==> config.mk <==
export PLATFORM = ihp-sg13g2
export DESIGN_NAME = fetch_buffer
export DESIGN_NICKNAME = d
export VERILOG_FILES = /design/src/rtl/uarch_pkg.sv /design/src/rtl/fetch_buffer.sv
export SDC_FILE = /design/constraint.sdc
export NUM_CORES = 1
export LEC_CHECK = 0
export ABC_AREA = 1
export BUFFER_PORTS_ARGS = -buffer_cell sg13g2_buf_2
export CELL_PAD_IN_SITES_DETAIL_PLACEMENT = 0
export CELL_PAD_IN_SITES_GLOBAL_PLACEMENT = 1
export CORE_ASPECT_RATIO = 0.6
export CORE_MARGIN = 20
export CORE_UTILIZATION = 40
export CTS_CLUSTER_SIZE = 7
export DETAILED_ROUTE_END_ITERATION = 6
export GPL_TIMING_DRIVEN = 0
export PLACE_DENSITY = 0.71
export SETUP_SLACK_MARGIN = 0.4
export SLEW_MARGIN = 10
export SYNTH_ARGS = -nofsm -noshare
export SYNTH_HDL_FRONTEND = slang
export SYNTH_SLANG_ARGS = --single-unit
==> constraint.sdc <==
create_clock -name clk -period 2 [get_ports clk]
set_input_delay 0.1 -clock clk [delete_from_list [all_inputs] [get_ports clk]]
set_output_delay 0.1 -clock clk [all_outputs]
set_load 0.05 [all_outputs]
==> src/rtl/uarch_pkg.sv <==
// Shared micro-architecture types and constants for the front end.
package uarch_pkg;

  localparam int CPU_ADDR_BITS = 32;
  localparam int CPU_INST_BITS = 32;

  // ADDI x0,x0,0
  localparam logic [CPU_INST_BITS-1:0] INST_NOP = 32'h0000_0013;

  typedef struct packed {
    logic [CPU_ADDR_BITS-1:0] pc;
    logic [CPU_INST_BITS-1:0] slot0;
    logic [CPU_INST_BITS-1:0] slot1;
  } fb_entry_t;

endpackage

==> src/rtl/fetch_buffer.sv <==
// Instruction-pair FIFO between fetch and decode with first-word-fall-through output.
// Optional same-cycle bypass when empty: define FETCH_BUFFER_BYPASS_EN.
module fetch_buffer
  import uarch_pkg::*;
#(
  parameter int                       FB_DEPTH = 4,
  parameter logic [CPU_INST_BITS-1:0] NOP_INST = INST_NOP
) (
  input  logic                          clk,
  input  logic                          rst_n,
  input  logic                          flush,
  input  logic                          fetch_val,
  output logic                          fetch_rdy,
  input  logic [CPU_ADDR_BITS-1:0]      fetch_pc,
  input  logic [CPU_INST_BITS-1:0]      fetch_inst0,
  input  logic [CPU_INST_BITS-1:0]      fetch_inst1,
  input  logic [1:0]                    fetch_mask,
  input  logic                          decode_rdy,
  output logic                          inst_val,
  output logic [CPU_ADDR_BITS-1:0]      inst0_pc,
  output logic [CPU_ADDR_BITS-1:0]      inst1_pc,
  output logic [CPU_INST_BITS-1:0]      inst0,
  output logic [CPU_INST_BITS-1:0]      inst1,
  output logic [$clog2(FB_DEPTH):0]     fb_count
);

  localparam int IW = $clog2(FB_DEPTH);
  localparam int PW = IW + 1;

  logic [PW-1:0] r_wr_ptr;
  logic [PW-1:0] r_rd_ptr;
  fb_entry_t     r_mem [FB_DEPTH];

  logic      w_empty;
  logic      w_full;
  logic      w_enq;
  logic      w_write;
  logic      w_deq;
  logic      w_bypass;
  fb_entry_t w_new;
  fb_entry_t w_head;
  fb_entry_t w_out;

  // Left-justify a half group so slot 0 always holds the oldest valid instruction.
  function automatic fb_entry_t form_entry(
    input logic [CPU_ADDR_BITS-1:0] pc,
    input logic [CPU_INST_BITS-1:0] i0,
    input logic [CPU_INST_BITS-1:0] i1,
    input logic [1:0]               mask
  );
    fb_entry_t e;
    case (mask)
      2'b10: begin
        e.pc    = pc + CPU_ADDR_BITS'(4);
        e.slot0 = i1;
        e.slot1 = NOP_INST;
      end
      2'b01: begin
        e.pc    = pc;
        e.slot0 = i0;
        e.slot1 = NOP_INST;
      end
      default: begin
        e.pc    = pc;
        e.slot0 = i0;
        e.slot1 = i1;
      end
    endcase
    return e;
  endfunction

  assign w_empty = (r_wr_ptr == r_rd_ptr);
  assign w_full  = (r_wr_ptr[IW-1:0] == r_rd_ptr[IW-1:0]) && (r_wr_ptr[IW] != r_rd_ptr[IW]);
  assign w_enq   = fetch_val && !w_full && (fetch_mask != 2'b00) && !flush;
  assign w_new   = form_entry(fetch_pc, fetch_inst0, fetch_inst1, fetch_mask);
  assign w_head  = r_mem[r_rd_ptr[IW-1:0]];

`ifdef FETCH_BUFFER_BYPASS_EN
  assign w_bypass = w_empty && w_enq;
`else
  assign w_bypass = 1'b0;
`endif

  // A bypassed group taken by decode in the same cycle never touches storage.
  assign w_write = w_enq && !(w_bypass && decode_rdy);
  assign w_deq   = !w_empty && decode_rdy;
  assign w_out   = w_bypass ? w_new : w_head;

  assign inst_val  = !w_empty || w_bypass;
  assign inst0_pc  = w_out.pc;
  assign inst1_pc  = w_out.pc + CPU_ADDR_BITS'(4);
  assign inst0     = w_out.slot0;
  assign inst1     = w_out.slot1;
  assign fetch_rdy = !w_full;
  assign fb_count  = r_wr_ptr - r_rd_ptr;

  // Pointer update; flush outranks any same-cycle enqueue or dequeue.
  always_ff @(posedge clk or negedge rst_n) begin
    if (!rst_n) begin
      r_wr_ptr <= '0;
      r_rd_ptr <= '0;
    end else if (flush) begin
      r_wr_ptr <= '0;
      r_rd_ptr <= '0;
    end else begin
      if (w_write) r_wr_ptr <= r_wr_ptr + PW'(1);
      if (w_deq)   r_rd_ptr <= r_rd_ptr + PW'(1);
    end
  end

  // Payload storage; validity is tracked by the pointers alone.
  always_ff @(posedge clk) begin
    if (w_write) r_mem[r_wr_ptr[IW-1:0]] <= w_new;
  end

endmodule

==> results.tsv <==
metric	value	unit
overall routing resource usage	10.6	%
Metal3 WL	46.8	mm
Setup TNS	-15.03	ns
Crit path max-delay family	simple AND/OR/NAND/NOR gates	
Die Y	267	µm
Rows	59	
global-route wire length before repair	135	mm
critical path's largest stage delay	0.20	ns
wl on Metal2	46.8	mm
critical path depth	22	
Die ar.	112000	µm²
total power	27000	µW
post-synth top area share	55.5	%
die width	419	µm
main combinational cell family by area after synthesis	multiplexers	
most frequent cells after synthesis	390 x dfrbpq_1, 263 x mux2_1, 198 x o21ai_1, 190 x nand2_1, 189 x inv_1	
sequential area share after synthesis	55.5	%
vias in the first global route	16792	
Top Metal Used	Metal4	
reg-to-reg critical path startpoint	r_rd_ptr[0]$_DFFE_PN0P_	
initial antenna violation count	0	
total grt overflow	0	
Fmax	357	MHz
Gate Count Post-Synth	1910	
post-synth cell types	32	
ANT nets after route	0	
syn avg cell area	18.0	µm²
count leader, synth	dfrbpq_1	
Worst Skew	0.00746	ns
Core Box Area	84400	µm²
Synth area leaders	dfrbpq_1 56%, mux2_1 14%, o21ai_1 5.2%	
max-fanout violation count	0	
Initial Utilization	40.8	%
Routed WL	94.5	mm
CTS Buffer Depth	3	
Clock Tree Root	buf_16	
Setup crit end kind	output pin	
critical path endpoint	inst1_pc[31]	
CP Cell Sequence	buf_16 > buf_16 > nand2_2 > buf_8 > nor2_2 > nor2_1 > nand2_2 > nand2_2 > nor3_2 > nand4_1 > buf_4 > nor3_2 > nand4_1 > buf_4 > nor3_2 > nand4_1 > buf_4 > nor3_2 > nand3_1 > nand2_1 > nand2_2 > buf_8	
Detailed Place HPWL	74.1	mm
post-synthesis mux area share	13.9	%
vias	15649	
worst vdd ir	17.4	mV
xor and xnor fraction of the mapped netlist area	2.03	%
htree depth	3	
Syn-to-layout area delta	46.7	%
Slew HR	80.9	%
Startpoint Class	flop	
number of I/O port buffers	233	
First-pass DRT Iterations	4	
post-route cell area	50500	µm²
Placer Congestion	0.500	
Main synth FF type	dfrbpq_1	
# Taps	0	
Crit Path Max Fanout	7	
max cap viols	0	
Compound-Gate Fraction of Synth Area	12.5	%
leakage	2.60	µW
clk slew on worst S/H paths	0.03	ns
share of cells above drive strength 1	21.7	%
setup ws final	-0.803	ns
clock sink count	390	
Place WS	-1.41	ns
# IOs	236	
CP max stage cell	dfrbpq_2	
min Tclk post-route	2.80	ns
Metal4 WL	959	µm
status	finished with violations	
pins over their slew limit	0	
CTS Buf Count	65	
final setup violation count	28	
Area after DPL	42200	µm²
Diodes inserted	0	
CP bufs+invs	7	
WL/cell	33.4	µm
mapped cell area	34400	µm²
FF-to-FF setup slack	0.07	ns
Synth area leader	dfrbpq_1	
Via density	5.53	
critical path startpoint	r_rd_ptr[1]$_DFFE_PN0P_	
Final Hold Vio Count	0	
CP Class	flop to output pin	
hold slack	0.0533	ns
number of synthesized register bits	390	
Starting DRT DRC Count	631	
failing checks	negative setup slack	
largest net degree at the start of global routing	9	
worst slew pin tran	0.479	ns
CP arrival	2.70	ns
Simple-Gate Fraction of Synth Area	9.74	%
Reg-to-Reg End	r_mem[3][38]$_DFFE_PP_	
Final Cycle Share	140	%
# DRC	0	
Post-layout nets	2930	
worst path required time	1.90	ns
fill count	4245	
RSZ-0062 raised after global routing	yes	
TritonCTS clock tree	built	
HP Class	input port to async pin	
reg2reg path depth	16	
Worst-Skew Late Latency	0.29	ns
pwr dens	535	nW/µm²
Synth Warn #	1	
cell families (layout without fill, tap and decap cells):
kind of cell              after synthesis  in the layout
AOI/OAI and AO/OA                     455            455
xor gates and xnor gates               48             48
buffers and inverters                 329            868
DFF                                   390            390
muxes                                 263            263
other                                   1            384
and+or+nand+nor                       424            424
layout by cell type, fill, tap and decap left out, types with 7 or more instances in the layout:
cell type / Yosys / routed
buf_16: 1 / 181
a21oi_2: 0 / 9
a21oi_1: 165 / 156
buf_2: 5 / 168
nor2b_2: 2 / 17
buf_4: 4 / 57
nand2_1: 190 / 142
nor3_2: 6 / 7
nor2b_1: 29 / 14
nand4_1: 10 / 10
xor2_1: 10 / 10
nor2_2: 3 / 13
nand2_2: 4 / 52
nor3_1: 18 / 17
inv_2: 1 / 13
inv_1: 189 / 178
buf_8: 2 / 91
nor2_1: 138 / 128
mux2_1: 263 / 263
xnor2_1: 38 / 38
o21ai_1: 198 / 198
tiehi: 1 / 384
dfrbpq_1: 390 / 388
buf_1: 125 / 177
nand3_1: 13 / 13
a22oi_1: 90 / 90
power breakdown:
part	switching, µW	total, µW	internal (µW)
clock	2460	7220	4750
sequential	480	13200	12700
combinational	3770	6570	2800
what timing repair did:
action                                 CTS  global route
hold buffers                             1             0
setup buffers                           57            61
pin swaps                               39            58
setup endpoints to repair              516           509
endpoints found under the hold margin    1             0
gates resized for setup                335           229
registers in the layout (all words and copies together), names as in the netlist:
register / count
r_mem: 384
r_rd_ptr: 3
r_wr_ptr: 3
metrics by stage:
stage | util (%) | std cells
floorplan | - | 2293
finish | 59.8 | 2832
global route | 59.8 | 2832
detailed placement | 50.0 | 2641
global placement | 49.0 | 2526
CTS | 57.3 | 2771
cell type report:
class,instances,area [µm²],area share [%]
sequential,390,19100,37.9
tie,384,2790,5.52
multi-input combinational,1190,13500,26.7
clock inverter,1,7.26,0.0144
timing repair buffer,467,7160,14.2
clock buffer,71,2990,5.93
buffer,137,3850,7.64
inverter,192,1090,2.16
worst min path at each step:
stage	endpoint	cells past startpoint	startpoint
detailed placement	r_rd_ptr[1]$_DFFE_PN0P_	2	flush
global placement	r_rd_ptr[1]$_DFFE_PN0P_	2	flush
global route	r_wr_ptr[0]$_DFFE_PN0P_	1	rst_n
CTS	r_wr_ptr[0]$_DFFE_PN0P_	1	rst_n
floorplan	r_rd_ptr[1]$_DFFE_PN0P_	1	flush
finish	r_wr_ptr[0]$_DFFE_PN0P_	1	rst_n
metal layers:
metal   track usage [%]  vias to the layer above
Metal5                0                        -
Metal4           0.0187                        0
Metal3             19.5                      179
Metal2             23.1                     7265
Metal1                -                     8205
Power figures use the tool's default switching activity.
